## src/rtl/spi_mem_pkg.sv

```systemverilog
// -----------------------------------------------------------------------------
// spi_mem_pkg
// Shared definitions for the SPI SRAM controller: serial opcodes, default
// field widths, the total frame length and the controller state encoding.
// -----------------------------------------------------------------------------
package spi_mem_pkg;

   localparam int          CMD_W      = 8;
   localparam int          ADDR_W_DEF = 24;
   localparam int          DATA_W_DEF = 16;

   localparam logic [7:0]  CMD_READ   = 8'h03;
   localparam logic [7:0]  CMD_WRITE  = 8'h02;

   // One transaction on the wire: opcode, address, data word.
   localparam int          FRAME_W    = CMD_W + ADDR_W_DEF + DATA_W_DEF;

   typedef enum logic [1:0] {
      IDLE  = 2'd0,
      SHIFT = 2'd1,
      DONE  = 2'd2
   } state_e;

   // Frame length for non-default address/data widths.
   function automatic int frame_bits(input int addr_w, input int data_w);
      return CMD_W + addr_w + data_w;
   endfunction

endpackage

```

## src/rtl/spi_shifter.sv

```systemverilog
// -----------------------------------------------------------------------------
// spi_shifter
// Serialises one command/address/data frame MSB first in SPI mode 0 at
// clk/2 and captures the returned data word from MISO.
//
// Ports:
//   clk, rst      system clock, synchronous active-high reset
//   load          start a frame (frame_in sampled on this edge)
//   frame_in      frame to transmit, bit FRAME_BITS-1 goes out first
//   spi_miso      serial data from the memory
//   spi_clk       registered serial clock, idles low
//   spi_mosi      registered serial data to the memory
//   last          high during the final half-bit of the frame
//   rdata         last DATA_BITS bits sampled from MISO
// -----------------------------------------------------------------------------
module spi_shifter
   import spi_mem_pkg::*;
#(
   parameter int FRAME_BITS = FRAME_W,
   parameter int DATA_BITS  = DATA_W_DEF
) (
   input  logic                  clk,
   input  logic                  rst,
   input  logic                  load,
   input  logic [FRAME_BITS-1:0] frame_in,
   input  logic                  spi_miso,
   output logic                  spi_clk,
   output logic                  spi_mosi,
   output logic                  last,
   output logic [DATA_BITS-1:0]  rdata
);

   localparam int CNT_W = $clog2(FRAME_BITS);

   logic [FRAME_BITS-1:0] frame_q, frame_d;
   logic [CNT_W-1:0]      bit_cnt_q, bit_cnt_d;
   logic                  phase_q, phase_d;
   logic                  active_q, active_d;
   logic [DATA_BITS-1:0]  cap_q, cap_d;
   logic                  spi_clk_q, spi_clk_d;
   logic                  spi_mosi_q, spi_mosi_d;

   always_comb begin
      frame_d    = frame_q;
      bit_cnt_d  = bit_cnt_q;
      phase_d    = phase_q;
      active_d   = active_q;
      cap_d      = cap_q;
      spi_clk_d  = spi_clk_q;
      spi_mosi_d = spi_mosi_q;

      if (load) begin
         frame_d    = frame_in;
         bit_cnt_d  = CNT_W'(FRAME_BITS - 1);
         phase_d    = 1'b0;
         active_d   = 1'b1;
         spi_clk_d  = 1'b0;
         spi_mosi_d = frame_in[FRAME_BITS-1];
      end else if (active_q) begin
         if (!phase_q) begin
            // This edge raises spi_clk; the memory's bit is stable now.
            phase_d   = 1'b1;
            spi_clk_d = 1'b1;
            if (bit_cnt_q < CNT_W'(DATA_BITS))
               cap_d = {cap_q[DATA_BITS-2:0], spi_miso};
         end else begin
            phase_d   = 1'b0;
            spi_clk_d = 1'b0;
            if (bit_cnt_q == '0) begin
               active_d   = 1'b0;
               spi_mosi_d = 1'b0;
            end else begin
               bit_cnt_d  = bit_cnt_q - 1'b1;
               // Rotate rather than shift so every frame bit has a reader;
               // the wrapped bit is never transmitted.
               frame_d    = {frame_q[FRAME_BITS-2:0], frame_q[FRAME_BITS-1]};
               spi_mosi_d = frame_q[FRAME_BITS-2];
            end
         end
      end
   end

   always_ff @(posedge clk) begin
      if (rst) begin
         frame_q    <= '0;
         bit_cnt_q  <= '0;
         phase_q    <= 1'b0;
         active_q   <= 1'b0;
         cap_q      <= '0;
         spi_clk_q  <= 1'b0;
         spi_mosi_q <= 1'b0;
      end else begin
         frame_q    <= frame_d;
         bit_cnt_q  <= bit_cnt_d;
         phase_q    <= phase_d;
         active_q   <= active_d;
         cap_q      <= cap_d;
         spi_clk_q  <= spi_clk_d;
         spi_mosi_q <= spi_mosi_d;
      end
   end

   assign spi_clk  = spi_clk_q;
   assign spi_mosi = spi_mosi_q;
   assign last     = active_q & phase_q & (bit_cnt_q == '0);
   assign rdata    = cap_q;

endmodule

```

## src/rtl/spi_mem_ctrl.sv

```systemverilog
// -----------------------------------------------------------------------------
// spi_mem_ctrl
// SPI master turning single-word CPU requests into SPI SRAM read/write
// transactions (opcode + address + data, mode 0, MSB first, clk/2).
//
// Ports:
//   clk, rst      system clock, synchronous active-high reset
//   req_valid     CPU request present
//   req_ready     controller idle and able to accept (registered)
//   req_write     1 = write, 0 = read
//   req_addr      byte address sent as-is on the wire
//   req_wdata     write data, big-endian (byte at addr = [15:8])
//   rsp_valid     one-cycle completion pulse for reads and writes
//   rsp_rdata     read data; updated only when a read completes
//   spi_select    chip select, active low
//   spi_clk       serial clock, idles low
//   spi_mosi      serial data out
//   spi_miso      serial data in
// -----------------------------------------------------------------------------
module spi_mem_ctrl #(
   parameter int         ADDR_W    = spi_mem_pkg::ADDR_W_DEF,
   parameter int         DATA_W    = spi_mem_pkg::DATA_W_DEF,
   parameter logic [7:0] CMD_READ  = spi_mem_pkg::CMD_READ,
   parameter logic [7:0] CMD_WRITE = spi_mem_pkg::CMD_WRITE
) (
   input  logic              clk,
   input  logic              rst,
   input  logic              req_valid,
   output logic              req_ready,
   input  logic              req_write,
   input  logic [ADDR_W-1:0] req_addr,
   input  logic [DATA_W-1:0] req_wdata,
   output logic              rsp_valid,
   output logic [DATA_W-1:0] rsp_rdata,
   output logic              spi_select,
   output logic              spi_clk,
   output logic              spi_mosi,
   input  logic              spi_miso
);

   localparam int FW = spi_mem_pkg::frame_bits(ADDR_W, DATA_W);

   spi_mem_pkg::state_e state_q, state_d;

   logic              write_q, write_d;
   logic              req_ready_q, req_ready_d;
   logic              rsp_valid_q, rsp_valid_d;
   logic [DATA_W-1:0] rsp_rdata_q, rsp_rdata_d;
   logic              spi_select_q, spi_select_d;

   logic              handshake;
   logic [FW-1:0]     frame;
   logic              shift_last;
   logic [DATA_W-1:0] shift_rdata;

   // req_ready_q is only ever set while in IDLE, so it qualifies the handshake.
   assign handshake = req_valid & req_ready_q;

   // Reads send zeros in the data slot.
   assign frame = {(req_write ? CMD_WRITE : CMD_READ),
                   req_addr,
                   (req_write ? req_wdata : {DATA_W{1'b0}})};

   spi_shifter #(
      .FRAME_BITS (FW),
      .DATA_BITS  (DATA_W)
   ) u_shifter (
      .clk      (clk),
      .rst      (rst),
      .load     (handshake),
      .frame_in (frame),
      .spi_miso (spi_miso),
      .spi_clk  (spi_clk),
      .spi_mosi (spi_mosi),
      .last     (shift_last),
      .rdata    (shift_rdata)
   );

   always_comb begin
      state_d      = state_q;
      write_d      = write_q;
      rsp_valid_d  = 1'b0;
      rsp_rdata_d  = rsp_rdata_q;
      spi_select_d = spi_select_q;

      case (state_q)
         spi_mem_pkg::IDLE: begin
            spi_select_d = 1'b1;
            if (handshake) begin
               state_d      = spi_mem_pkg::SHIFT;
               write_d      = req_write;
               spi_select_d = 1'b0;
            end
         end
         spi_mem_pkg::SHIFT: begin
            if (shift_last) begin
               // The final MISO bit was captured one edge earlier, so the
               // shifter's word is complete here.
               state_d      = spi_mem_pkg::DONE;
               spi_select_d = 1'b1;
               rsp_valid_d  = 1'b1;
               if (!write_q)
                  rsp_rdata_d = shift_rdata;
            end
         end
         spi_mem_pkg::DONE: begin
            state_d      = spi_mem_pkg::IDLE;
            spi_select_d = 1'b1;
         end
         default: begin
            state_d      = spi_mem_pkg::IDLE;
            spi_select_d = 1'b1;
         end
      endcase

      req_ready_d = (state_d == spi_mem_pkg::IDLE);
   end

   always_ff @(posedge clk) begin
      if (rst) begin
         state_q      <= spi_mem_pkg::IDLE;
         write_q      <= 1'b0;
         req_ready_q  <= 1'b0;
         rsp_valid_q  <= 1'b0;
         rsp_rdata_q  <= '0;
         spi_select_q <= 1'b1;
      end else begin
         state_q      <= state_d;
         write_q      <= write_d;
         req_ready_q  <= req_ready_d;
         rsp_valid_q  <= rsp_valid_d;
         rsp_rdata_q  <= rsp_rdata_d;
         spi_select_q <= spi_select_d;
      end
   end

   assign req_ready  = req_ready_q;
   assign rsp_valid  = rsp_valid_q;
   assign rsp_rdata  = rsp_rdata_q;
   assign spi_select = spi_select_q;

endmodule

```

## config.mk

```make
export PLATFORM = ihp-sg13g2
export DESIGN_NAME = spi_mem_ctrl
export DESIGN_NICKNAME = d
export VERILOG_FILES = /design/src/rtl/spi_mem_pkg.sv /design/src/rtl/spi_shifter.sv /design/src/rtl/spi_mem_ctrl.sv
export SDC_FILE = /design/constraint.sdc
export NUM_CORES = 1
export LEC_CHECK = 0
export BUFFER_PORTS_ARGS = -buffer_cell sg13g2_buf_2
export CORE_MARGIN = 20
export CORE_UTILIZATION = 51
export DETAILED_ROUTE_END_ITERATION = 10
export GPL_TIMING_DRIVEN = 0
export PLACE_DENSITY = 0.77
export REMOVE_ABC_BUFFERS = 1
export SLEW_MARGIN = 15
export SYNTH_ARGS = -nofsm -noshare
export SYNTH_HDL_FRONTEND = slang
export SYNTH_SLANG_ARGS = --single-unit
```

## constraint.sdc

```tcl
create_clock -name clk -period 1.05 [get_ports clk]
set_input_delay 0.21 -clock clk [delete_from_list [all_inputs] [get_ports clk]]
set_output_delay 0.21 -clock clk [all_outputs]
set_load 0.005 [all_outputs]
```

Yosys cells after proc, flatten, opt, wreduce, memory -nomap -nowiden
Index checks and enable logic that the tools add are counted.

Bits in registers: 95. Latch bits: 0. Bits in writable memories: 0. ROM bits: 0. Logic and storage cells: 65. Memories kept: 0.

Add/subtract/negate cells: 1. Multiply operators: 0. Div/mod/pow operators: 0. Magnitude comparators: 1. Eq/ne operators: 3. Shift-type cells: 0. Multiplexer cells: 26. Bitwise gates (word level): 8. Reductions and logical operators: 13.

Operators by type and width (number): 48-bit 2-to-1 mux (4); 6-bit 2-to-1 mux (4); 16-bit 2-to-1 mux (1); 1-bit 2-to-1 mux (13); 3-bit AND reduction (3); 6-bit logical NOT (1); 6-bit by 5-bit less-than comparator with 1-bit output (second input constant) (1); 6-bit by 1-bit subtractor with 6-bit output (second input constant) (1); 1-bit inverter (5); 2-bit logical NOT (2); 2-bit 2-to-1 mux (2); 2-bit inequality test (second input constant) (2); 2-bit case mux with 2 select lines (1); 2-bit AND reduction (2); 4-bit AND reduction (1); 2-bit nonzero test (2); 2-bit OR reduction (2); 1-bit bitwise AND (3); 2-bit by 1-bit equality test with 1-bit output (second input constant) (1); 1-bit case mux with 2 select lines (1).

Logic depth before layout (Yosys ltp)
Gate-level depths: netlist of the first run.

Depth in word-level cells: 5. Depth in mapped cells: 7. Mapped depth without buffers: 4.

Modules after synthesis
From an unflattened synthesis of the first run, not the netlist that was laid out.

Cells, all modules: 509. Area total of the unflattened synthesis: 8493.2 µm².

Modules (own cells, without submodules): spi_shifter (times used 1, cells an instance 395, area each 6422.9 µm²); spi_mem_ctrl (times used 1, cells an instance 114, area each 2070.2 µm²).

Worst setup path before layout of the first run
OpenSTA, ideal clock, no wires.

Path kind: reg2reg. Start point: register u_shifter.bit_cnt_q[0]. End point: register u_shifter.frame_q[42]. Library setup time: 0.129 ns. Data arrival time: 0.957 ns. Data required time: 0.921 ns. Path slack: -0.036 ns. Cell stages (with the launch flop): 7. Buffers on the path: 2. Clock period less this slack: 1.086 ns. Cell sequence: dfrbpq_1 or4_1 o21ai_1 buf_4 buf_8 nand2_1 a21oi_1.

Word-level cells in the longest chain between the ends: 3.

Ends and longest elaborated chain: start: declaration (line spi_shifter.sv:36) `logic [CNT_W-1:0] bit_cnt_q, bit_cnt_d;`; start signal: assignment (line spi_shifter.sv:94) `bit_cnt_q <= bit_cnt_d;`; 6-bit logical NOT (line spi_shifter.sv:69) `if (bit_cnt_q == '0) begin`; 2-bit inequality test (no source line); 3-bit AND reduction (no source line); end signal: assignment (line spi_shifter.sv:93) `frame_q <= frame_d;`; end: declaration (line spi_shifter.sv:35) `logic [FRAME_BITS-1:0] frame_q, frame_d;`.

Every way passes these cells. A chain may end at the register's enable or synchronous reset.

Worst setup path in the final report of the first run
Start point: register req_ready_q (netlist: req_ready). End point: register state_q[0].

Word-level cells in the longest chain between the ends: 3.

Ends and longest elaborated chain: start: declaration (line spi_mem_ctrl.sv:46) `logic req_ready_q, req_ready_d;`; start signal: assignment (line spi_mem_ctrl.sv:130) `req_ready_q <= req_ready_d;`; 1-bit bitwise AND (line spi_mem_ctrl.sv:57) `assign handshake = req_valid & req_ready_q;`; 2-bit 2-to-1 mux (line spi_mem_ctrl.sv:89) `if (handshake) begin`; 2-bit case mux with 2 select lines (line spi_mem_ctrl.sv:86) `case (state_q)`; end signal: assignment (line spi_mem_ctrl.sv:121) `state_q <= spi_mem_pkg::IDLE;`; end signal: assignment (line spi_mem_ctrl.sv:128) `state_q <= state_d;`; end: declaration (line spi_mem_ctrl.sv:43) `spi_mem_pkg::state_e state_q, state_d;`.

Every way passes these cells.

==> out/qor.txt, run 1 <==
Outcome: finished, violations left
Violated checks: fanout limit, setup timing
Worst-Skew Late Latency: 340 ps
Internal power: 6.455 mW
DR WL/cell: 25.20 µm
# Max-Cap Violations: 0
IO buf count: 65
Synth Instances: 483
Leading area contributor after synthesis: dfrbpq_1
Iteration count of the initial detailed-routing pass: 4
Leak Pwr: 337.5 nW
Reg power frac: 65.6%
Final setup viols: 66
Reg2Reg Depth: 11
Sw Ratio: 16.44%
Post-route ant nets: 0
Crit path max fanout: 4
Critical path capture point type: flop
R2R Path Start: req_ready
Endpoint, Worst Hold: u_shifter.rdata[0]
Inst Count DP: 666
Number of global-route vias before repair: 4,164
# Taps: 0
Cell area after synthesis: 0.008107 mm²
First-pass GRT wire length: 27,010 µm
Area share of the largest cell type after synthesis: 57.41%
Min-delay src: spi_miso
Number of H-tree levels: 4
Worst-margin pin slew: 340.4 ps
CTS Buf Count: 17
GR Overflow Total: 0
#FFs+latches synth: 95
Hold path cells: 3
Yosys Warn Count: 1
Initial antenna violation count: 0
GPL Wtd Cong: 0.5040
Clock skew: 12.43 ps
Slew headroom: 86.42%
Most instantiated library cell after synthesis: nand3_1
Fin area: 0.01122 mm²
Crit start category: flop
Clock share of power: 26.3%
FP Rows: 32
Total negative slack: -6043 ps
Hold crit path type: in -> reg
Nets: 786
Post-Route WL: 18,650 µm
Die footprint: 0.02758 mm²
Drt drc: 0
Hold Vio Cnt, Final: 0
IO Pins: 66
CP Data Required Time: 1260 ps
Largest net degree at the start of global routing: 17
Primary FF master, synth: dfrbpq_1
Diodes inserted: 0
Final Max Slew Viols: 0
GRT Total Usage: 8.368%
RR Endpoint: state_q[0]
DIE WIDTH: 166.1 µm
Starting Density: 53.29%
Most frequent cells after synthesis: nand3_1 (127), dfrbpq_1 (95), nand2_1 (92)
Share of layout cells above drive strength 1: 25.41%
Peak VDD IR: 20.45 mV
Clock sinks: 95
Max-fanout violation count: 1
Die Height: 166.1 µm
Clk slew on worst S/H paths: 40 ps
Synth unique cells: 31
Setup ws final: -164.9 ps
Vias/cell: 5.873
Core area: 0.01521 mm²
Design Power: 7.725 mW
Switching pwr: 1.270 mW
Mean Syn Cell Area: 16.78 µm²
Non-filler cells, final: 740
Final min period: 1215 ps
Top cells by area, synth: dfrbpq_1 (57%), nand3_1 (14%), nand2_1 (8.2%)
R2r setup slk: -160 ps
Final core utilization: 73.74%
RSZ-0062 raised after global routing: yes
Highest Clock Rate: 823.1 MHz
Drt first-iter violations: 302
Register area share after synthesis: 57.41%
Crit Path Class: reg -> reg
PwrDens: 688.7 mW/mm²
Max clock buf depth: 2
Vias: 4,346
Area Overhead vs Synth: 38.36%
Worst Path Arrival: 1430 ps
Root buf cell: buf_4
CTS tree: built
Hpwl dp: 11,850 µm
Placement Cell Area: 0.009471 mm²
Combinational share of power: 8.1%
Fin crit share: 115.7%
[state kept, by name, indices dropped and copies added (netlist names)]
register	flops
u_shifter.active_q	1
u_shifter.phase_q	1
spi_select	1
u_shifter.spi_mosi	1
rsp_rdata	16
write_q	1
u_shifter.bit_cnt_q	6
u_shifter.frame_q	48
req_ready	1
rsp_valid	1
u_shifter.rdata	16
state_q	2
[routing by layer]
metal / track usage, % / routed length (µm) / vias to the layer above
Metal5: 0 / 33 / -
Metal4: 0 / 1221 / 2
Metal3: 11.87 / 7021 / 167
Metal2: 22.95 / 10370 / 1985
Metal1: - / - / 2192
[stage by stage]
step	setup WS [ps]	hold WS, ps
after floorplan	-1348	262.7
after global placement	-2369	279.2
after detailed placement	-625.1	287.9
after CTS	-117.4	37.90
after global routing	-210.4	31.28
final	-164.9	44.70
[worst max-delay path: stages, from the launching register on]
cell and delay (ps):
dfrbpq_2 220, and2_2 140, buf_1 70, buf_1 70, buf_1 70, buf_1 70
buf_1 70, buf_1 80, buf_1 80, buf_1 80, o21ai_1 70, a21oi_1 80
[final cells by class]
| type | count | area [µm²] |
|---|---|---|
| Sequential cell | 95 | 4672 |
| Fill cell | 630 | 3995 |
| Multi-Input combinational cell | 344 | 3182 |
| Timing Repair Buffer | 183 | 2248 |
| Tie cell | 95 | 689.5 |
| Clock buffer | 17 | 391.9 |
| Inverter | 5 | 27.22 |
| Clock inverter | 1 | 5.443 |
[worst max path at each step]
stage | start | end | depth (start not counted)
2_1_floorplan | req_valid | u_shifter.frame_q[27] | 4
3_3_place_gp | rst | u_shifter.frame_q[29] | 4
3_5_place_dp | u_shifter.phase_q | rsp_rdata[8] | 8
4_1_cts | u_shifter.bit_cnt_q[1] | u_shifter.frame_q[41] | 6
5_1_grt | u_shifter.bit_cnt_q[1] | rsp_rdata[9] | 8
6_report | req_ready | state_q[0] | 11
[power by group through the flow]
stage | Clock, mW | Sequential, mW | Combinational (mW)
floorplan | 0 | 5.10 | 0.207
global placement | 0 | 5.10 | 0.333
detailed placement | 0 | 5.11 | 0.392
CTS | 2.05 | 5.06 | 0.506
global route | 2.18 | 5.07 | 0.675
finish | 2.03 | 5.06 | 0.626
[repair_timing]
action                                  4_1_cts  5_1_grt
endpoints found under the setup margin       87       86
pin swaps                                   104       29
gates cloned                                  0        0
setup buffers                                36       27
hold buffers                                  0        0
gates resized for setup                     129       38
[cell families after synthesis]
logic type	Yosys count	share of synthesized area [%]
AO/OA/AOI/OAI	74	8.482
XOR/XNOR	1	0.1791
buffers and inverters	43	4.745
flip-flops	95	57.41
multiplexers	2	0.4476
other	1	0.08953
AND/OR/NAND/NOR	267	28.65
[cells in the final DEF, fill, tap and decap left out, drive strengths merged, types with 3 or more instances in the layout]
master and n:
inv 6, o21ai 23, nor2 9, dfrbpq 95, and2 4, a21oi 48, buf 200, nand4 16
and3 3, tiehi 95, nand3 127, nor3 7, nand2 92
Note: power is estimated with default switching activity, not from simulation.
==> inputs of run 2 (changes only) <==
Settings changed: CORE_UTILIZATION 51 to 45, PLACE_DENSITY 0.77 to 0.69.
==> run 2 against run 1 <==
Against the previous run: the run still ends with fanout limit, setup timing unresolved; critical path depth decreased by 5; fmax decreased by 2.1%; wire length decreased by 6.0%; sequential cell count stayed put; clock skew decreased by 8.0 ps; hold slack hardly changed; clock power about the same; sequential power about the same; final cell count fell by 0.95%; clock-buffer cell count did not move.
==> out/qor.txt, run 2 (synthesis results as in run 1) <==
Clock share of power: 26.2% (about the same)
Starting Density: 47.10% (-6.2 points)
FP Rows: 34 (+6.3%)
Drt drc: 0 (unchanged)
Largest register FFs: 48 (unchanged)
Internal power: 6.451 mW (about the same)
Final core utilization: 64.17% (-9.6 points)
Sw Ratio: 16.19% (-0.25 points)
Nets: 779 (-0.89%)
Max-fanout violation count: 1 (unchanged)
Switching pwr: 1.246 mW (-1.8%)
RR Endpoint: u_shifter.frame_q[41]
R2R Path Start: u_shifter.bit_cnt_q[3]
Outcome: finished, violations left
Hold Vio Cnt, Final: 0 (unchanged)
Worst-margin pin slew: 319.4 ps (-21.00 ps)
Die footprint: 0.03035 mm² (+10%)
GRT Total Usage: 7.274% (-1.1 points)
Worst setup path endpoint: u_shifter.frame_q[41]
PwrDens: 697.0 mW/mm² (+1.2%)
Final Max Slew Viols: 0 (unchanged)
RSZ-0062 raised after global routing: yes
Dpl ws: -533.2 ps (+91.91 ps)
Final min period: 1240 ps (+25.49 ps)
Biggest register: u_shifter.frame_q
Hpwl dp: 11,910 µm (+0.46%)
CTS Buf Count: 17 (unchanged)
Root buf cell: buf_4
Number of global-route vias before repair: 4,188 (+0.58%)
Crit start category: flop
CP Data Required Time: 1270 ps (about the same)
Max clock buf depth: 2 (unchanged)
Number of H-tree levels: 4 (unchanged)
Hold crit path type: in -> reg
Total negative slack: -6815 ps (-772.1 ps)
Worst Path Arrival: 1460 ps (+30 ps)
Leak Pwr: 460.9 nW (+37%)
First-pass GRT wire length: 25,970 µm (-3.8%)
Crit Path Class: reg -> reg
Final setup viols: 69 (+4.5%)
DR WL/cell: 23.93 µm (-5.1%)
# Taps: 0 (unchanged)
Slew headroom: 87.26% (+0.84 points)
Setup ws final: -190.4 ps (-25.49 ps)
Vias/cell: 5.711 (-2.8%)
CTS tree: built
Iteration count of the initial detailed-routing pass: 4 (unchanged)
Peak VDD IR: 14.31 mV (-30%)
Violated checks: fanout limit, setup timing
# Max-Cap Violations: 0 (unchanged)
Vias: 4,186 (-3.7%)
Worst-Skew Late Latency: 340 ps (about the same)
Clock sinks: 95 (unchanged)
Fin crit share: 118.1% (+2.4 points)
# hold bufs at CTS: 0 (unchanged)
Area Overhead vs Synth: 36.24%
Core area: 0.01721 mm² (+13%)
IO buf count: 65 (unchanged)
Drt first-iter violations: 202 (-33%)
Final hold slack: 44.70 ps (+0.009600 ps)
Diodes inserted: 0 (unchanged)
CP startpoint: u_shifter.bit_cnt_q[3]
Critical path capture point type: flop
Largest net degree at the start of global routing: 17 (unchanged)
Most frequent cells in the layout: nand3_1 (127), tiehi (95), buf_2 (89), dfrbpq_1 (86), nand2_1 (84)
Die Height: 174.2 µm (+4.9%)
GR Overflow Total: 0 (unchanged)
Share of layout cells above drive strength 1: 24.28% (-1.1 points)
Crit path max fanout: 4 (unchanged)
Initial antenna violation count: 0 (unchanged)
Post-route ant nets: 0 (unchanged)
FILL cells: 848 (+35%)
R2r setup slk: -190 ps (-30 ps)
Clk slew on worst S/H paths: 40 ps (about the same)
IO Pins: 66 (unchanged)
Clock skew: 4.463 ps (-7.971 ps)
Commonest non-fill, non-tap cell in the layout: nand3_1
GPL Wtd Cong: 0.4909 (-2.6%)
Reg2Reg Depth: 6 (-5)
Combinational share of power: 8.0% (about the same)
Design Power: 7.698 mW (-0.35%)
DIE WIDTH: 174.2 µm (+4.9%)
Highest Clock Rate: 806.2 MHz (-2.1%)
Reg power frac: 65.8% (+0.2 points)
Post-Route WL: 17,540 µm (-6.0%)
-- run 2: changes by cell type in the layout (fill, tap and decap cells not counted), sizes merged --
cell / previous run / this run
buf: 200 / 193
-- run 2: stage by stage --
step           instance area, µm²  cells
2_1_floorplan                8432    539
3_3_place_gp                 9021    604
3_5_place_dp                 9471    666
4_1_cts                     10590    711
5_1_grt                     11040    733
6_report                    11040    733
-- run 2: worst max-delay path, cell delays in order, from the launching register on --
cell	delay, ps
dfrbpq_2	200
or4_1	260
o21ai_1	130
buf_2	140
buf_8	90
mux2_1	170
a21o_1	130
-- run 2: worst min-delay path by stage --
| stage | cells after the start | slack (ps) | endpoint | startpoint |
|---|---|---|---|---|
| finish | 3 | 40 | u_shifter.rdata[0] | spi_miso |
| floorplan | 1 | 260 | rsp_rdata[0] | rst |
| detailed placement | 2 | 290 | u_shifter.frame_q[44] | u_shifter.frame_q[43] |
| global route | 3 | 30 | u_shifter.rdata[0] | spi_miso |
| global placement | 2 | 280 | u_shifter.frame_q[45] | u_shifter.frame_q[44] |
| CTS | 3 | 40 | u_shifter.rdata[0] | spi_miso |
-- run 2: repair_timing --
action,CTS,global route
setup endpoints to repair,87,86
gates resized for setup,101,49
pin swaps,83,25
setup buffers,28,26
-- run 2: layer usage --
metal,vias up,global-route usage (%),part of all wire (%),wire length (µm)
Metal3,117,11.05,40,7012
Metal2,1890,18.94,56,9772
Metal5,-,0,0,0
Metal4,0,0.05918,4.3,753
Metal1,2179,-,-,-
-- run 2: area by class of cell --
cell class                      instances  area (µm²)  area share, %
Sequential cell                        95        4670          42.29
Clock buffer                           17       391.9          3.549
Tie cell                               95       689.5          6.243
Multi-Input combinational cell        344        3155          28.57
Inverter                                5       27.22         0.2464
Timing Repair Buffer                  176        2105          19.06
Clock inverter                          1       5.443        0.04929
-- run 2: power groups by stage --
stage | logic (mW) | clock network, mW | registers [mW]
6_report | 0.614 | 2.02 | 5.06
5_1_grt | 0.665 | 2.17 | 5.07
4_1_cts | 0.480 | 2.06 | 5.06
3_5_place_dp | 0.393 | 0 | 5.11
3_3_place_gp | 0.338 | 0 | 5.10
2_1_floorplan | 0.207 | 0 | 5.10
==> inputs of run 3 (changes only) <==
--- a/config.mk
+++ b/config.mk
@@ -7,3 +7,2 @@
 export LEC_CHECK = 0
-export BUFFER_PORTS_ARGS = -buffer_cell sg13g2_buf_2
 export CORE_MARGIN = 20
@@ -11,4 +10,5 @@
 export DETAILED_ROUTE_END_ITERATION = 10
+export DONT_BUFFER_PORTS = 1
 export GPL_TIMING_DRIVEN = 0
-export PLACE_DENSITY = 0.69
+export PLACE_DENSITY = 0.65
 export REMOVE_ABC_BUFFERS = 1
==> constraint.sdc (replaced) <==
create_clock -name clk -period 1.05 [get_ports clk]
set_input_delay 0.0525 -clock clk [delete_from_list [all_inputs] [get_ports clk]]
set_output_delay 0.0525 -clock clk [all_outputs]
set_load 0.005 [all_outputs]
==> run 3 against run 2 <==
Against the previous run: the run still ends with fanout limit, setup timing unresolved; register-to-register slack barely moved; sequential share of layout area fell by 2.4 points; sequential power barely moved; sequential cell count did not move; core utilization rose by 3.8 points; fmax fell by 0.74%; worst setup slack got worse by 9.2 ps; non-clock buffer count fell by 8; die area did not move; critical path depth rose by 1; final cell count fell by 1.1%.
==> out/qor.txt, run 3 (synthesis results as in run 1) <==
Design Power: 7.801 mW (+1.3%)
DR WL/cell: 25.30 µm (+5.7%)
Core area: 0.01721 mm² (unchanged)
PwrDens: 666.4 mW/mm² (-4.4%)
Final min period: 1250 ps (+9.215 ps)
Inst Count DP: 595 (-11%)
Setup ws final: -199.6 ps (-9.215 ps)
Largest stage delay, worst path: 220 ps (-40 ps)
Max layer used: Metal5
Hold crit path type: in -> reg
Hpwl dp: 11,540 µm (-3.0%)
Post-route ant nets: 0 (unchanged)
Number of H-tree levels: 4 (unchanged)
Slew headroom: 89.31% (+2.0 points)
# Taps: 0 (unchanged)
Biggest register: u_shifter.frame_q
Die Height: 174.2 µm (unchanged)
Violated checks: fanout limit, setup timing
Crit path max fanout: 3 (-1)
FP Rows: 34 (unchanged)
Most frequent cells in the layout: nand3_1 (127), tiehi (95), dfrbpq_1 (85), nand2_1 (76)
Worst Path Arrival: 1470 ps (about the same)
CP Data Required Time: 1270 ps (about the same)
Metal3 wire length: 7664 µm (+9.3%)
Clk slew on worst S/H paths: 40 ps (about the same)
Drt drc: 0 (unchanged)
Worst-margin pin slew: 268.2 ps (-51.25 ps)
GRT Total Usage: 7.699% (+0.42 points)
IO Pins: 66 (unchanged)
Reg2Reg Depth: 7 (+1)
Vias: 4,242 (+1.3%)
Peak VDD IR: 8.769 mV (-39%)
Highest Clock Rate: 800.3 MHz (-0.74%)
Max clock buf depth: 2 (unchanged)
Die footprint: 0.03035 mm² (unchanged)
CTS Buf Count: 17 (unchanged)
First-pass GRT wire length: 27,190 µm (+4.7%)
Area Overhead vs Synth: 44.40%
CP bufs+invs: 3 (+1)
Largest net degree at the start of global routing: 39 (+22)
Starting Density: 47.10% (unchanged)
Hold Vio Cnt, Final: 0 (unchanged)
Routed wl Metal4: 563 µm (-25%)
RSZ-0062 raised after global routing: yes
Worst-Skew Late Latency: 340 ps (about the same)
Clock skew: 6.437 ps (+1.974 ps)
GPL Wtd Cong: 0.4968 (+1.2%)
Final setup viols: 78 (+13%)
CP top delay family: buffers and inverters
Crit Path Class: reg -> reg
Critical-path top delay cell: or4_1
DRT Metal2 WL: 10,100 µm (+3.4%)
GR Overflow Total: 0 (unchanged)
CTS tree: built
Final Max Slew Viols: 0 (unchanged)
Initial antenna violation count: 0 (unchanged)
Cell count along the critical path: 7 (+1)
Non-filler cells, final: 725 (-1.1%)
Leak Pwr: 446.1 nW (-3.2%)
IO buf count: 0 (-100%)
DIE WIDTH: 174.2 µm (unchanged)
Share of layout cells above drive strength 1: 19.59% (-4.7 points)
Clock sinks: 95 (unchanged)
Critical path capture point type: flop
FILL cells: 770 (-9.2%)
Commonest non-fill, non-tap cell in the layout: nand3_1
Largest register FFs: 48 (unchanged)
Nets: 771 (-1.0%)
Hold path cells: 3 (unchanged)
Number of global-route vias before repair: 4,264 (+1.8%)
Max-fanout violation count: 1 (unchanged)
Vias/cell: 5.851 (+2.5%)
Fin crit share: 119.0% (+0.88 points)
Cells along the critical path: or4_1 -> o21ai_1 -> buf_2 -> buf_8 -> buf_16 -> mux2_1 -> a21o_1
Post-Route WL: 18,340 µm (+4.6%)
Root buf cell: buf_4
Drt first-iter violations: 251 (+24%)
Total negative slack: -9742 ps (-2927 ps)
Iteration count of the initial detailed-routing pass: 4 (unchanged)
Outcome: finished, violations left
# Max-Cap Violations: 0 (unchanged)
Crit start category: flop
Diodes inserted: 0 (unchanged)
==> run 3: cell count changes in the layout (fill, tap and decap cells not counted), moves of 2 or more <==
cell           change
nor2_1             -2
nand2_2            +8
buf_4              -2
buf_1              -3
nor2_2             +2
buf_8             +12
buf_2             -67
nand2_1            -8
buf_16             +4
dlygate4sd3_1     +48
a21oi_1            -5
a21oi_2            +5
==> run 3: metrics by stage <==
stage	utilization (%)	worst slack, ps	hold WS [ps]	cell area [µm²]
floorplan	-	-1342	105.2	8432
global placement	48.99	-2118	123.2	8432
detailed placement	51.35	-583.3	124.0	8838
CTS	64.58	-124.0	20.85	11120
global route	68.02	-269.5	27.84	11710
finish	68.02	-199.6	11.18	11710
==> run 3: final timing paths <==
| path | start | end | slack, ps |
|---|---|---|---|
| max | u_shifter.bit_cnt_q[1] | u_shifter.frame_q[41] | -200 |
| max reg2reg | u_shifter.bit_cnt_q[1] | u_shifter.frame_q[41] | -200 |
| min | rst | u_shifter.frame_q[41] | 10 |
| min reg2reg | u_shifter.frame_q[43] | u_shifter.frame_q[43] | 300 |
==> run 3: metal layers <==
layer   global-route usage [%]  vias up
Metal1                       -     2171
Metal2                   19.65     1965
Metal3                   12.03      102
Metal4                 0.01480        4
Metal5                       0        -
==> run 3: repair_timing <==
item                       4_1_cts  5_1_grt
pin swaps                       57       77
gates resized for setup        136       59
hold endpoints to repair        86        0
setup endpoints to repair       87       91
setup buffers                   40       23
hold buffers                    48        0
==> run 3: layout make-up <==
class / instances / area (µm²) / area share [%]
Clock buffer: 17 / 391.9 / 3.348
Clock inverter: 1 / 5.443 / 0.04650
Inverter: 5 / 27.22 / 0.2325
Multi-Input combinational cell: 344 / 3226 / 27.56
Sequential cell: 95 / 4672 / 39.91
Tie cell: 95 / 689.5 / 5.890
Timing Repair Buffer: 168 / 2694 / 23.02
==> run 3: where the power goes <==
part | switching, mW | total (mW) | internal (mW)
combinational | 0.339 | 0.708 | 0.369
clock | 0.871 | 2.02 | 1.15
sequential | 0.0498 | 5.07 | 5.02
==> run 3: worst reg2reg max path: cells and delay by family, from the launching register on <==
kind / cells / stage delay, ps
flip-flops: 1 / 190
AO/OA/AOI/OAI: 2 / 260
multiplexers: 1 / 150
AND/OR/NAND/NOR: 1 / 220
buffers and inverters: 3 / 320
